$ cat src/rtl/fifo_param.sv
// -----------------------------------------------------------------------------
// fifo_param
// Parametrised single-clock FIFO with push/pop interface, occupancy count,
// programmable almost-empty/almost-full thresholds and sticky error flags.
//
// Optional feature macro: FIFO_FWFT_EN
//   undefined : registered read, data_out loads the head word on the edge an
//               accepted pop occurs and holds until the next accepted pop.
//   defined   : first-word-fall-through, data_out continuously shows mem[rptr]
//               (don't-care while empty).
//
// Parameters:
//   WIDTH     data word width (>=1)
//   DEPTH     entries, power of 2, >=4
//   AE_MARGIN almost_empty when count <= AE_MARGIN
//   AF_MARGIN almost_full  when count >= DEPTH-AF_MARGIN
//
// Ports:
//   clk          system clock, rising edge
//   reset_n      synchronous active-low reset
//   push         write request, data_in captured on the same edge
//   pop          read request
//   data_in      write data
//   err_clr      clears ovf_sticky/udf_sticky on the next edge
//   data_out     read data
//   empty        count == 0
//   almost_empty count <= AE_MARGIN
//   almost_full  count >= DEPTH-AF_MARGIN
//   full         count == DEPTH
//   count        occupancy 0..DEPTH
//   error        one-cycle pulse on overflow or underflow
//   ovf_sticky   latched overflow
//   udf_sticky   latched underflow
// -----------------------------------------------------------------------------
module fifo_param #(
  parameter int WIDTH     = 32,
  parameter int DEPTH     = 16,
  parameter int AE_MARGIN = 2,
  parameter int AF_MARGIN = 2
) (
  input  logic                       clk,
  input  logic                       reset_n,
  input  logic                       push,
  input  logic                       pop,
  input  logic [WIDTH-1:0]           data_in,
  input  logic                       err_clr,
  output logic [WIDTH-1:0]           data_out,
  output logic                       empty,
  output logic                       almost_empty,
  output logic                       almost_full,
  output logic                       full,
  output logic [$clog2(DEPTH):0]     count,
  output logic                       error,
  output logic                       ovf_sticky,
  output logic                       udf_sticky
);

  localparam int AW = $clog2(DEPTH);
  localparam int CW = AW + 1;

  localparam logic [CW-1:0] FULL_CNT = CW'(DEPTH);
  localparam logic [CW-1:0] AE_TH    = CW'(AE_MARGIN);
  localparam logic [CW-1:0] AF_TH    = CW'(DEPTH - AF_MARGIN);

  logic [WIDTH-1:0] mem [DEPTH];
  logic [AW-1:0]    wptr;
  logic [AW-1:0]    rptr;

  logic push_ok;
  logic pop_ok;
  logic ovf_ev;
  logic udf_ev;

  // Flags come from the registered count only.
  assign empty        = (count == '0);
  assign full         = (count == FULL_CNT);
  assign almost_empty = (count <= AE_TH);
  assign almost_full  = (count >= AF_TH);

  // A pop frees a slot on the same edge, so push is accepted when full if a
  // pop accompanies it (pop is always legal when full since DEPTH >= 4).
  assign push_ok = push && (!full || pop);
  assign pop_ok  = pop && !empty;
  assign ovf_ev  = push && full && !pop;
  assign udf_ev  = pop && empty;

  // Storage is never cleared; reset only blocks the write on its edge.
  always_ff @(posedge clk) begin
    if (reset_n && push_ok) begin
      mem[wptr] <= data_in;
    end
  end

  always_ff @(posedge clk) begin
    if (!reset_n) begin
      wptr       <= '0;
      rptr       <= '0;
      count      <= '0;
      error      <= 1'b0;
      ovf_sticky <= 1'b0;
      udf_sticky <= 1'b0;
    end else begin
      if (push_ok) wptr <= wptr + AW'(1);
      if (pop_ok)  rptr <= rptr + AW'(1);
      case ({push_ok, pop_ok})
        2'b10:   count <= count + CW'(1);
        2'b01:   count <= count - CW'(1);
        default: count <= count;
      endcase
      error      <= ovf_ev | udf_ev;
      // A new violation in the same cycle as err_clr keeps the flag set.
      ovf_sticky <= ovf_ev | (ovf_sticky & ~err_clr);
      udf_sticky <= udf_ev | (udf_sticky & ~err_clr);
    end
  end

`ifdef FIFO_FWFT_EN
  assign data_out = mem[rptr];
`else
  always_ff @(posedge clk) begin
    if (!reset_n) begin
      data_out <= '0;
    end else if (pop_ok) begin
      data_out <= mem[rptr];
    end
  end
`endif

endmodule

$ cat config.mk
export PLATFORM = asap7
export DESIGN_NAME = fifo_param
export DESIGN_NICKNAME = d
export VERILOG_FILES = /design/src/rtl/fifo_param.sv
export SDC_FILE = /design/constraint.sdc
export NUM_CORES = 1
export LEC_CHECK = 0
export ABC_CLOCK_PERIOD_IN_PS = 330
export BUFFER_PORTS_ARGS = -buffer_cell BUFx2_ASAP7_75t_R
export CAP_MARGIN = 10
export CORE_ASPECT_RATIO = 0.9
export CORE_UTILIZATION = 25
export CORNER = TC
export DETAILED_ROUTE_END_ITERATION = 8
export HOLD_SLACK_MARGIN = 8.0
export SLEW_MARGIN = 30
export SYNTH_ARGS = -nofsm -noshare
export SYNTH_HDL_FRONTEND = slang
export SYNTH_SLANG_ARGS = --single-unit
$ cat constraint.sdc
# times in ps, capacitances in fF
create_clock -name clk -period 330 [get_ports clk]
set_clock_uncertainty 5 [all_clocks]
set_input_delay 16.5 -clock clk [delete_from_list [all_inputs] [get_ports clk]]
set_output_delay 16.5 -clock clk [all_outputs]
set_load 3 [all_outputs]
==> key figures, run 1 <==
Run status
  • Status: finished, final reports clean

Worst hold path
  • Worst Hold End: mem[11][28]$_DFFE_PP_
  • WHS Path Cells: 6
  • Hold Path Origin: data_in[28]
  • Tightest Hold Check Type: in2reg

Setup path
  • R2R Path End: data_out[1]$_SDFFE_PN0P_
  • Reg2Reg Depth: 7
  • WP data arrival: 423 ps
  • WP data required: 424 ps
  • Crit Path Class: reg2reg
  • Critical path fanouts, max: 32
  • Critical path endpoint category: register
  • Worst R2R Start: rptr[0]$_SDFFE_PN0P_
  • Reg-to-reg slack, setup: 1 ps
  • Setup crit start kind: register

Yosys
  • Yosys cell types: 33
  • Post-Syn Instances: 2813
  • Synth warn: 1
  • Post-Syn Area: 380.6 um2
  • Mapped Avg Cell Area: 0.1353 um2
  • Synth Register Bits: 560
  • Sequential share of the synthesized area: 0.4290
  • Net Count, Synth: 2851

Timing
  • Maximum clock frequency: 3040 MHz
  • Final Setup Violations: 0
  • Worst rel slew slack: 0.6449
  • Fin crit share: 0.9969
  • Slew Limit Fails: 0
  • RSZ-0062 raised after global routing: yes
  • Fin crit period: 329.0 ps
  • Fin worst setup slack: 1.009 ps
  • Worst-Margin Slew: 113.6 ps
  • Final Hold Viols: 0

Floorplan
  • Core area: 0.001509 mm2
  • Die area: 0.001683 mm2
  • Initial Utilization: 0.2522
  • IO Pins: 81
  • Die width: 43.13 um
  • Die height: 39.02 um
  • # rows: 136

GRT
  • Grt total ovfl: 0
  • First-pass GRT wire length: 12840 um
  • Number of global-route vias before repair: 21850
  • Gr usage total: 0.06034
  • Largest net degree at the start of global routing: 74

Detailed routing
  • Vias per cell: 7.623
  • Detailed Route Iter0 Violations: 489
  • Routed WL: 8739 um
  • Per-cell routed wire length: 2.651 um
  • Drt first pass iters: 4
  • Vias post-DR: 25120
  • DRC: 0
  • Final ANT Viol Nets: 0

Clock tree
  • Clk buf depth: 3
  • Skew-Pair Late Insertion Delay: 112 ps
  • TritonCTS clock tree: built
  • Total CTS buffers: 31
  • Clk sink count: 560
  • H-tree levels: 1
  • Clock transition at path regs: 24 ps
  • CTS Root Cell: BUFx8

Power and ir drop
  • Total power: 6.431 mW
  • PwrDens: 15580 mW/mm2
  • Leakage power: 411.1 nW
  • Peak VDD IR: 0.006015 V

Placed design
  • Placer congestion estimate: 0.5332
  • PortBufs: 80
  • Pre-CTS setup slack: 9.323 ps
  • DP HPWL: 5349 um

Finish
  • Nets@finish: 2968
  • Area grow syn2layout: 8.473%
  • Ratio of cells with drive above 1 in the final layout: 0.3868
  • Fillers: 6470
  • Antenna Cells: 0

Job
  • Max Cap Violations: 0
==> critical path: stages (launching register included) <==
cell,delay (ps)
DFFHQNx3,86
BUFx6f,33
INVx5,19
BUFx6f,32
AO21x1,29
AOI221x1,19
AO221x1,36
OA211x2,35
==> sequential cells by signal, indices dropped and copies added (netlist names) <==
register    count
mem           512
data_out       32
count           5
rptr            4
wptr            4
error           1
ovf_sticky      1
udf_sticky      1
==> timing repair <==
item                       4_1_cts  5_1_grt
setup buffers                    0        4
setup endpoints to repair        0      147
hold endpoints to repair       560        0
hold buffers                   154        0
resized for setup                0       21
==> cell usage after synthesis, drive strengths merged <==
master | number | area (um2)
AO221 | 32 | 4.666
AO21 | 193 | 17.12
AOI221 | 64 | 13.06
AND2 | 144 | 12.66
INV | 178 | 7.829
AO31 | 1 | 0.2333
FA | 1 | 0.2041
OA211 | 160 | 18.66
OAI21 | 67 | 7.815
BUF | 257 | 26.90
OR3 | 74 | 6.474
NOR2 | 69 | 6.036
OA21 | 392 | 40.01
OR4 | 10 | 1.021
NAND2 | 583 | 51.00
AOI211 | 1 | 0.1750
AND3 | 5 | 0.4520
XNOR2 | 8 | 1.283
OA31 | 1 | 0.2187
AND5 | 2 | 0.4082
AND4 | 6 | 0.6124
OR2 | 3 | 0.2624
OR5 | 2 | 0.2333
DFFHQN | 560 | 163.3
==> per-layer routing <==
metal / GRT usage / wire length, um / vias up
M3: 0.1251 / 4274 / 951
M4: 0.008038 / 517 / 131
M6: 0 / 0 / 0
M1: - / - / 9648
M2: 0.1518 / 3790 / 14390
M5: 0.006806 / 157 / 0
M7: 0 / 0 / -
==> cell usage in the layout (no fill, tap or decap), drive strengths merged, types with 69 or more instances in the layout <==
| cell | n |
|---|---|
| NAND2 | 583 |
| NOR2 | 69 |
| OA211 | 160 |
| BUF | 386 |
| DFFHQN | 560 |
| OR3 | 74 |
| INV | 188 |
| OA21 | 392 |
| AO21 | 193 |
| AND2 | 144 |
==> metrics by stage <==
step / utilization / TNS, ps / instance area, um2 / std cells / hold slack [ps]
2_1_floorplan: - / -6.496 / 380.7 / 2813 / 18.64
3_3_place_gp: 0.2546 / 0 / 384.2 / 3079 / 45.27
3_5_place_dp: 0.2546 / 0 / 384.2 / 3079 / 45.55
4_1_cts: 0.2726 / 0 / 411.3 / 3291 / 9.827
5_1_grt: 0.2736 / -59.60 / 412.9 / 3296 / 10.81
6_report: 0.2736 / 0 / 412.9 / 3296 / 15.20
==> final cells by class <==
cell class,count,area [um2],share of cell area
Tap cell,341,9.944,0.02408
Timing Repair Buffer,341,32.50,0.07871
Sequential cell,560,163.4,0.3957
Multi-Input combinational cell,1818,183.2,0.4437
Clock inverter,13,2.172,0.005262
Clock buffer,45,13.78,0.03337
Inverter,178,7.902,0.01914
==> power by group <==
group	total [mW]	switching, mW	leakage [nW]	internal [mW]
combinational	1.96	0.935	264	1.03
clock	1.71	0.775	24.0	0.931
sequential	2.76	0.215	123	2.55
==> cell families after synthesis <==
group	Yosys count	synth area share
buffers and inverters	435	0.09124
adders and majority gates	1	0.0005363
AOI/OAI and AO/OA	911	0.2679
DFF	560	0.4290
and+or+nand+nor	898	0.2080
xor gates and xnor gates	8	0.003371
==> worst max path at each step <==
stage / from / end / slack (ps) / cells past startpoint
2_1_floorplan: count[1]$_SDFFE_PN0P_ / count[3]$_SDFFE_PN0P_ / -5 / 9
3_3_place_gp: count[2]$_SDFFE_PN0P_ / count[3]$_SDFFE_PN0P_ / 11 / 8
3_5_place_dp: count[1]$_SDFFE_PN0P_ / mem[5][28]$_DFFE_PP_ / 9 / 5
4_1_cts: count[1]$_SDFFE_PN0P_ / mem[5][3]$_DFFE_PP_ / 2 / 5
5_1_grt: rptr[0]$_SDFFE_PN0P_ / data_out[1]$_SDFFE_PN0P_ / -6 / 7
6_report: rptr[0]$_SDFFE_PN0P_ / data_out[1]$_SDFFE_PN0P_ / 1 / 7
Power figures use the tool's default switching activity.
==> run 2, diff against run 1 <==
--- a/config.mk
+++ b/config.mk
@@ -5,7 +5,7 @@
 export SDC_FILE = /design/constraint.sdc
 export NUM_CORES = 1
 export LEC_CHECK = 0
-export ABC_CLOCK_PERIOD_IN_PS = 330
+export ABC_CLOCK_PERIOD_IN_PS = 370
 export BUFFER_PORTS_ARGS = -buffer_cell BUFx2_ASAP7_75t_R
 export CAP_MARGIN = 10
 export CORE_ASPECT_RATIO = 0.9
==> constraint.sdc (replaced) <==
# times in ps, capacitances in fF
create_clock -name clk -period 370 [get_ports clk]
set_clock_uncertainty 5 [all_clocks]
set_input_delay 18.5 -clock clk [delete_from_list [all_inputs] [get_ports clk]]
set_output_delay 18.5 -clock clk [all_outputs]
set_load 3 [all_outputs]
==> run 2 against run 1 <==
Compared with the run above: hold slack got worse by 5.7 ps; sequential share of layout area rose by 0.84 points; clock-buffer cell count rose by 3; total power fell by 15%; via count fell by 0.88%; critical path type unchanged; largest cell class unchanged; highest routed layer unchanged.
==> key figures, run 2 (synthesis gave the netlist of run 1 again) <==
Finish
  • Top reg by flops: mem
  • Max reg flops: 512 (unchanged)
  • Nets@finish: 2952 (-0.54%)
  • Fillers: 6570 (+1.5%)
  • Most common cell after layout, fill and taps aside: NAND2x1
  • Final non-filler cell total: 3274 (-0.67%)
  • Finished Cell Area: 404.3 um2 (-2.1%)
  • Ratio of cells with drive above 1 in the final layout: 0.3795 (-0.007327)
  • Final Util: 0.2679 (-0.005681)
  • Area grow syn2layout: 6.221%
  • Biggest regs: mem (512), data_out (32), count (5)
  • Commonest cells after routing, fill and taps aside: NAND2x1, DFFHQNx1, OA21x2
  • Antenna Cells: 0 (unchanged)

Detailed routing
  • Final ANT Viol Nets: 0 (unchanged)
  • Drt first pass iters: 4 (unchanged)
  • DRC: 0 (unchanged)
  • Per-cell routed wire length: 2.639 um (-0.47%)
  • Routed WL: 8640 um (-1.1%)
  • DR WL M4: 482 um (-6.8%)
  • Detailed Route Iter0 Violations: 510 (+4.3%)
  • M3 wire len: 4054 um (-5.1%)
  • Wl on M2: 3909 um (+3.1%)
  • Vias post-DR: 24900 (-0.88%)
  • Vias per cell: 7.606 (-0.22%)

Floorplan
  • Die height: 39.02 um (unchanged)
  • Initial Utilization: 0.2522 (unchanged)
  • IO Pins: 81 (unchanged)
  • # rows: 136 (unchanged)
  • Die area: 0.001683 mm2 (unchanged)
  • Die width: 43.13 um (unchanged)
  • Core area: 0.001509 mm2 (unchanged)

GRT
  • GR Layer Usage M2: 0.1559 (+0.004124)
  • Number of global-route vias before repair: 21340 (-2.3%)
  • Grt M4 use: 0.007495 (-0.0005434)
  • Gr usage total: 0.05981 (-0.0005295)
  • Largest net degree at the start of global routing: 71 (-4.1%)
  • GRT busiest layer: M2
  • M3 Use GR: 0.1189 (-0.006262)
  • First-pass GRT wire length: 12750 um (-0.63%)
  • Grt total ovfl: 0 (unchanged)

Setup path
  • Critical path fanouts, max: 34 (+6.3%)
  • WP data arrival: 441 ps (+18 ps)
  • CP Buf/Inv Count: 2 (-1)
  • Largest stage delay on the critical path: 68 ps (-18 ps)
  • Cells along the critical path: AND4x1 -> AND3x2 -> OR4x1 -> BUFx10 -> NAND2x1 -> OA21x2 -> BUFx2
  • Top delay family on crit path: simple AND/OR/NAND/NOR gates
  • Reg2Reg Depth: 7 (unchanged)
  • Setup crit start kind: register
  • WP data required: 451 ps (+27 ps)
  • Crit Path Class: reg2reg
  • Reg-to-reg slack, setup: 10 ps (+9 ps)
  • Slowest-stage cell, CP: DFFHQNx1
  • R2R Path End: mem[9][27]$_DFFE_PP_
  • Worst R2R Start: count[3]$_SDFFE_PN0P_
  • Critical path endpoint category: register

Clock tree
  • Clk sink count: 560 (unchanged)
  • CTS Root Cell: BUFx8
  • Total CTS buffers: 31 (unchanged)
  • Skew-Pair Late Insertion Delay: 105 ps (-6 ps)
  • H-tree levels: 1 (unchanged)
  • TritonCTS clock tree: built
  • Clk buf depth: 3 (unchanged)
  • Clock transition at path regs: 18 ps (-5 ps)

Timing
  • Fin crit share: 0.9733 (-0.02369)
  • Worst-Margin Slew: 167.9 ps (+54.23 ps)
  • Fin Hold WS: 9.507 ps (-5.689 ps)
  • Fin crit period: 360.1 ps (+31.11 ps)
  • Slew Limit Fails: 0 (unchanged)
  • Final Setup Violations: 0 (unchanged)
  • RSZ-0062 raised after global routing: no
  • Final Hold Viols: 0 (unchanged)
  • Maximum clock frequency: 2777 MHz (-8.6%)
  • Worst rel slew slack: 0.4754 (-0.1695)
  • Setup TNS: 0 ps (unchanged)
  • Fin worst setup slack: 9.896 ps (+8.887 ps)

Worst hold path
  • WHS Path Cells: 5 (-1)
  • Hold Path Origin: data_in[12]
  • Tightest Hold Check Type: in2reg
  • Worst Hold End: mem[1][12]$_DFFE_PP_

Power and ir drop
  • Total power: 5.466 mW (-15%)
  • Leakage power: 393.5 nW (-4.3%)
  • Peak VDD IR: 0.004584 V (-24%)
  • PwrDens: 13520 mW/mm2 (-13%)

Placed design
  • DP Cell Count: 3054 (-0.81%)
  • Pre-CTS setup slack: 28.91 ps (+19.59 ps)
  • Placer congestion estimate: 0.5386 (+1.0%)
  • Placed cell area: 379.6 um2 (-1.2%)
  • PortBufs: 80 (unchanged)
  • DP HPWL: 5114 um (-4.4%)

Run status
  • Status: finished, final reports clean

Job
  • Max Cap Violations: 0 (unchanged)
## run 2: cell count changes in the layout (fill, tap and decap cells not counted), moves of 2 or more
cell,previous run,this run
BUFx2,235,249
BUFx24,12,1
BUFx3,43,33
BUFx6f,45,38
BUFx4f,1,7
INVx5,6,1
NAND2x1,578,583
NAND2x2,5,0
AND2x2,140,143
AND2x4,4,1
BUFx12f,3,0
CKINVDCx16,2,0
## run 2: how the worst max path moves through the flow
stage                     cells past startpoint                  start  slack [ps]                     to
after floorplan                               9  count[1]$_SDFFE_PN0P_          20  count[3]$_SDFFE_PN0P_
after global placement                        8  count[0]$_SDFFE_PN0P_          31  count[3]$_SDFFE_PN0P_
after detailed placement                      8  count[0]$_SDFFE_PN0P_          29  count[3]$_SDFFE_PN0P_
after CTS                                     6  count[0]$_SDFFE_PN0P_          13  mem[11][29]$_DFFE_PP_
after global routing                          7  count[3]$_SDFFE_PN0P_           3   mem[9][27]$_DFFE_PP_
final                                         7  count[3]$_SDFFE_PN0P_          10   mem[9][27]$_DFFE_PP_
## run 2: area by class of cell
type                            instances  area, um2  area share
Tap cell                              341      9.944     0.02459
Clock buffer                           48      12.07     0.02986
Multi-Input combinational cell       1818      182.6      0.4516
Sequential cell                       560      163.4      0.4041
Clock inverter                          4     0.3208   0.0007934
Timing Repair Buffer                  325      28.12     0.06956
Inverter                              178      7.873     0.01947
## run 2: repair_timing
action / CTS / global route
gates resized for setup: 0 / 1
endpoints found under the hold margin: 536 / 1
setup buffers: 0 / 3
hold buffers: 164 / 1
endpoints found under the setup margin: 0 / 2
## run 2: per-layer routing
layer  part of all wire  vias up
M7                    0        -
M2                 0.45    14180
M6                    0        0
M1                    -     9610
M4                0.056      133
M3                 0.47      975
M5                0.022        0
## run 2: where the power goes
group | switching, mW | internal (mW) | leakage, nW
logic | 0.818 | 0.866 | 252
clock network | 0.632 | 0.680 | 18.9
registers | 0.192 | 2.28 | 123
total | 1.64 | 3.82 | 394
## run 2: tightest hold or removal path, stage by stage
cell and delay (ps):
BUFx2 15, BUFx2 18, BUFx2 17, BUFx2 34
OA21x2 31
==> run 3, diff against run 2 <==
--- a/config.mk
+++ b/config.mk
@@ -13,6 +13,7 @@
 export CORNER = TC
 export DETAILED_ROUTE_END_ITERATION = 8
 export HOLD_SLACK_MARGIN = 8.0
+export RECOVER_POWER = 50
 export SLEW_MARGIN = 30
 export SYNTH_ARGS = -nofsm -noshare
 export SYNTH_HDL_FRONTEND = slang
==> run 3 against run 2 <==
Compared with the run above: via count grew 0.80%; register-to-register slack is essentially flat; die area is the same; non-clock buffer count is the same; final cell count is the same; clock power is essentially flat; sequential share of layout area grew 0.069 points; highest routed layer unchanged.
==> key figures, run 3 (synthesis gave the netlist of run 1 again) <==
Detailed routing
  • Per-cell routed wire length: 2.644 um (+0.17%)
  • Vias post-DR: 25100 (+0.80%)
  • DRC: 0 (unchanged)
  • Vias per cell: 7.666 (+0.80%)
  • Routed WL: 8655 um (+0.17%)
  • Final ANT Viol Nets: 0 (unchanged)
  • Detailed Route Iter0 Violations: 496 (-2.7%)
  • Drt first pass iters: 4 (unchanged)

Power and ir drop
  • Total power: 5.462 mW (about the same)
  • PwrDens: 13530 mW/mm2 (+0.11%)
  • Peak VDD IR: 0.004584 V (about the same)
  • Leakage power: 391.6 nW (-0.49%)

Setup path
  • Critical path fanouts, max: 34 (unchanged)
  • Crit path to: mem[9][27]$_DFFE_PP_
  • Reg-to-reg slack, setup: 11 ps (about the same)
  • WP data arrival: 440 ps (about the same)
  • Top delay family on crit path: simple AND/OR/NAND/NOR gates
  • Worst R2R Start: count[0]$_SDFFE_PN0P_
  • CP Buf/Inv Count: 2 (unchanged)
  • Critical Path Source: count[0]$_SDFFE_PN0P_
  • Critical path endpoint category: register
  • Setup crit start kind: register
  • Crit Path Class: reg2reg
  • Cells along the critical path: AND4x1 -> AND3x2 -> OR4x1 -> BUFx10 -> NAND2x1 -> OA21x2 -> BUFx2
  • CP Depth: 7 (unchanged)
  • R2R Path End: mem[9][27]$_DFFE_PP_
  • Reg2Reg Depth: 7 (unchanged)
  • WP data required: 451 ps (about the same)
  • Slowest-stage cell, CP: DFFHQNx2
  • Largest stage delay on the critical path: 72 ps (+4 ps)

Finish
  • Commonest cells after routing, fill and taps aside: NAND2x1, DFFHQNx1, OA21x2
  • Top reg by flops: mem
  • Most common cell after layout, fill and taps aside: NAND2x1
  • Area grow syn2layout: 6.041%
  • Finished Cell Area: 403.6 um2 (-0.17%)
  • Nets@finish: 2952 (unchanged)
  • Biggest regs: mem (512), data_out (32), count (5)
  • Ratio of cells with drive above 1 in the final layout: 0.3791 (about the same)
  • Antenna Cells: 0 (unchanged)
  • Max reg flops: 512 (unchanged)

Placed design
  • Pre-CTS setup slack: 28.91 ps (unchanged)
  • DP HPWL: 5114 um (unchanged)
  • Placer congestion estimate: 0.5386 (unchanged)
  • Placed cell area: 379.6 um2 (unchanged)
  • PortBufs: 80 (unchanged)

Clock tree
  • Clk sink count: 560 (unchanged)
  • CTS Root Cell: BUFx8
  • H-tree levels: 1 (unchanged)
  • TritonCTS clock tree: built
  • Clock transition at path regs: 19 ps (about the same)
  • Skew-Pair Late Insertion Delay: 105 ps (about the same)
  • Total CTS buffers: 31 (unchanged)
  • Clk buf depth: 3 (unchanged)

GRT
  • Grt total ovfl: 0 (unchanged)
  • Largest net degree at the start of global routing: 71 (unchanged)
  • Gr usage total: 0.05981 (unchanged)
  • First-pass GRT wire length: 12750 um (unchanged)
  • Number of global-route vias before repair: 21340 (unchanged)

Timing
  • Final Setup Violations: 0 (unchanged)
  • Worst rel slew slack: 0.4697 (-0.005683)
  • Fin crit share: 0.9706 (-0.002668)
  • Fin crit period: 359.1 ps (-0.9871 ps)
  • Slew Limit Fails: 0 (unchanged)
  • Maximum clock frequency: 2785 MHz (+0.27%)
  • Setup TNS: 0 ps (unchanged)
  • RSZ-0062 raised after global routing: no
  • Final Hold Viols: 0 (unchanged)
  • Fin worst setup slack: 10.88 ps (+0.9871 ps)
  • Worst-Margin Slew: 169.7 ps (+1.818 ps)

Job
  • Max Cap Violations: 0 (unchanged)

Run status
  • Status: finished, final reports clean

Floorplan
  • Die area: 0.001683 mm2 (unchanged)
  • Die width: 43.13 um (unchanged)
  • Die height: 39.02 um (unchanged)
  • Initial Utilization: 0.2522 (unchanged)
  • Core area: 0.001509 mm2 (unchanged)
  • IO Pins: 81 (unchanged)
  • # rows: 136 (unchanged)

Worst hold path
  • Hold Path Origin: data_in[12]
  • Tightest Hold Check Type: in2reg
==> run 3: worst min-delay path, delay by kind of cell <==
family | cells | cell delay (ps)
buf+inv | 4 | 85
compound gates | 1 | 31
==> run 3: through the flow <==
| step | instances | hold slack, ps | util |
|---|---|---|---|
| after detailed placement | 3054 | 45.92 | 0.2516 |
| final | 3274 | 9.625 | 0.2675 |
| after CTS | 3270 | 8.214 | 0.2677 |
| after global placement | 3054 | 45.46 | 0.2516 |
| after global routing | 3274 | 8.025 | 0.2675 |
| after floorplan | 2813 | 20.64 | - |
==> run 3: how the worst min path moves through the flow <==
stage                                 to  cells after the start
floorplan           mem[10][0]$_DFFE_PP_                      2
global placement    mem[6][26]$_DFFE_PP_                      1
detailed placement  mem[6][26]$_DFFE_PP_                      1
CTS                 mem[5][22]$_DFFE_PP_                      5
global route         mem[7][2]$_DFFE_PP_                      5
finish              mem[1][12]$_DFFE_PP_                      5
==> run 3: report_power, final <==
part	internal (mW)	total, mW	switching [mW]
Clock	0.680	1.31	0.632
Combinational	0.863	1.68	0.818
Sequential	2.28	2.47	0.192
Total	3.82	5.46	1.64
==> run 3: timing repair <==
item                                    CTS  global route
hold buffers                            164             1
hold endpoints to repair                536             1
endpoints found under the setup margin    0             2
resized for setup                         0             1
setup buffers                             0             3
==> run 3: layout make-up <==
class,instances,area [um2]
fill,6575,1105
multi-input combinational,1818,182.4
sequential,560,163.4
timing repair buffer,325,27.61
clock buffer,48,12.07
tap,341,9.944
inverter,178,7.873
clock inverter,4,0.3208
==> run 3: layer usage <==
layer | vias to the layer above | wire [um] | track usage
M4 | 134 | 497 | 0.007495
M7 | - | 0 | 0
M5 | 0 | 193 | 0.008167
M2 | 14300 | 3907 | 0.1559
M1 | 9610 | - | -
M3 | 1061 | 4057 | 0.1189
M6 | 0 | 0 | 0
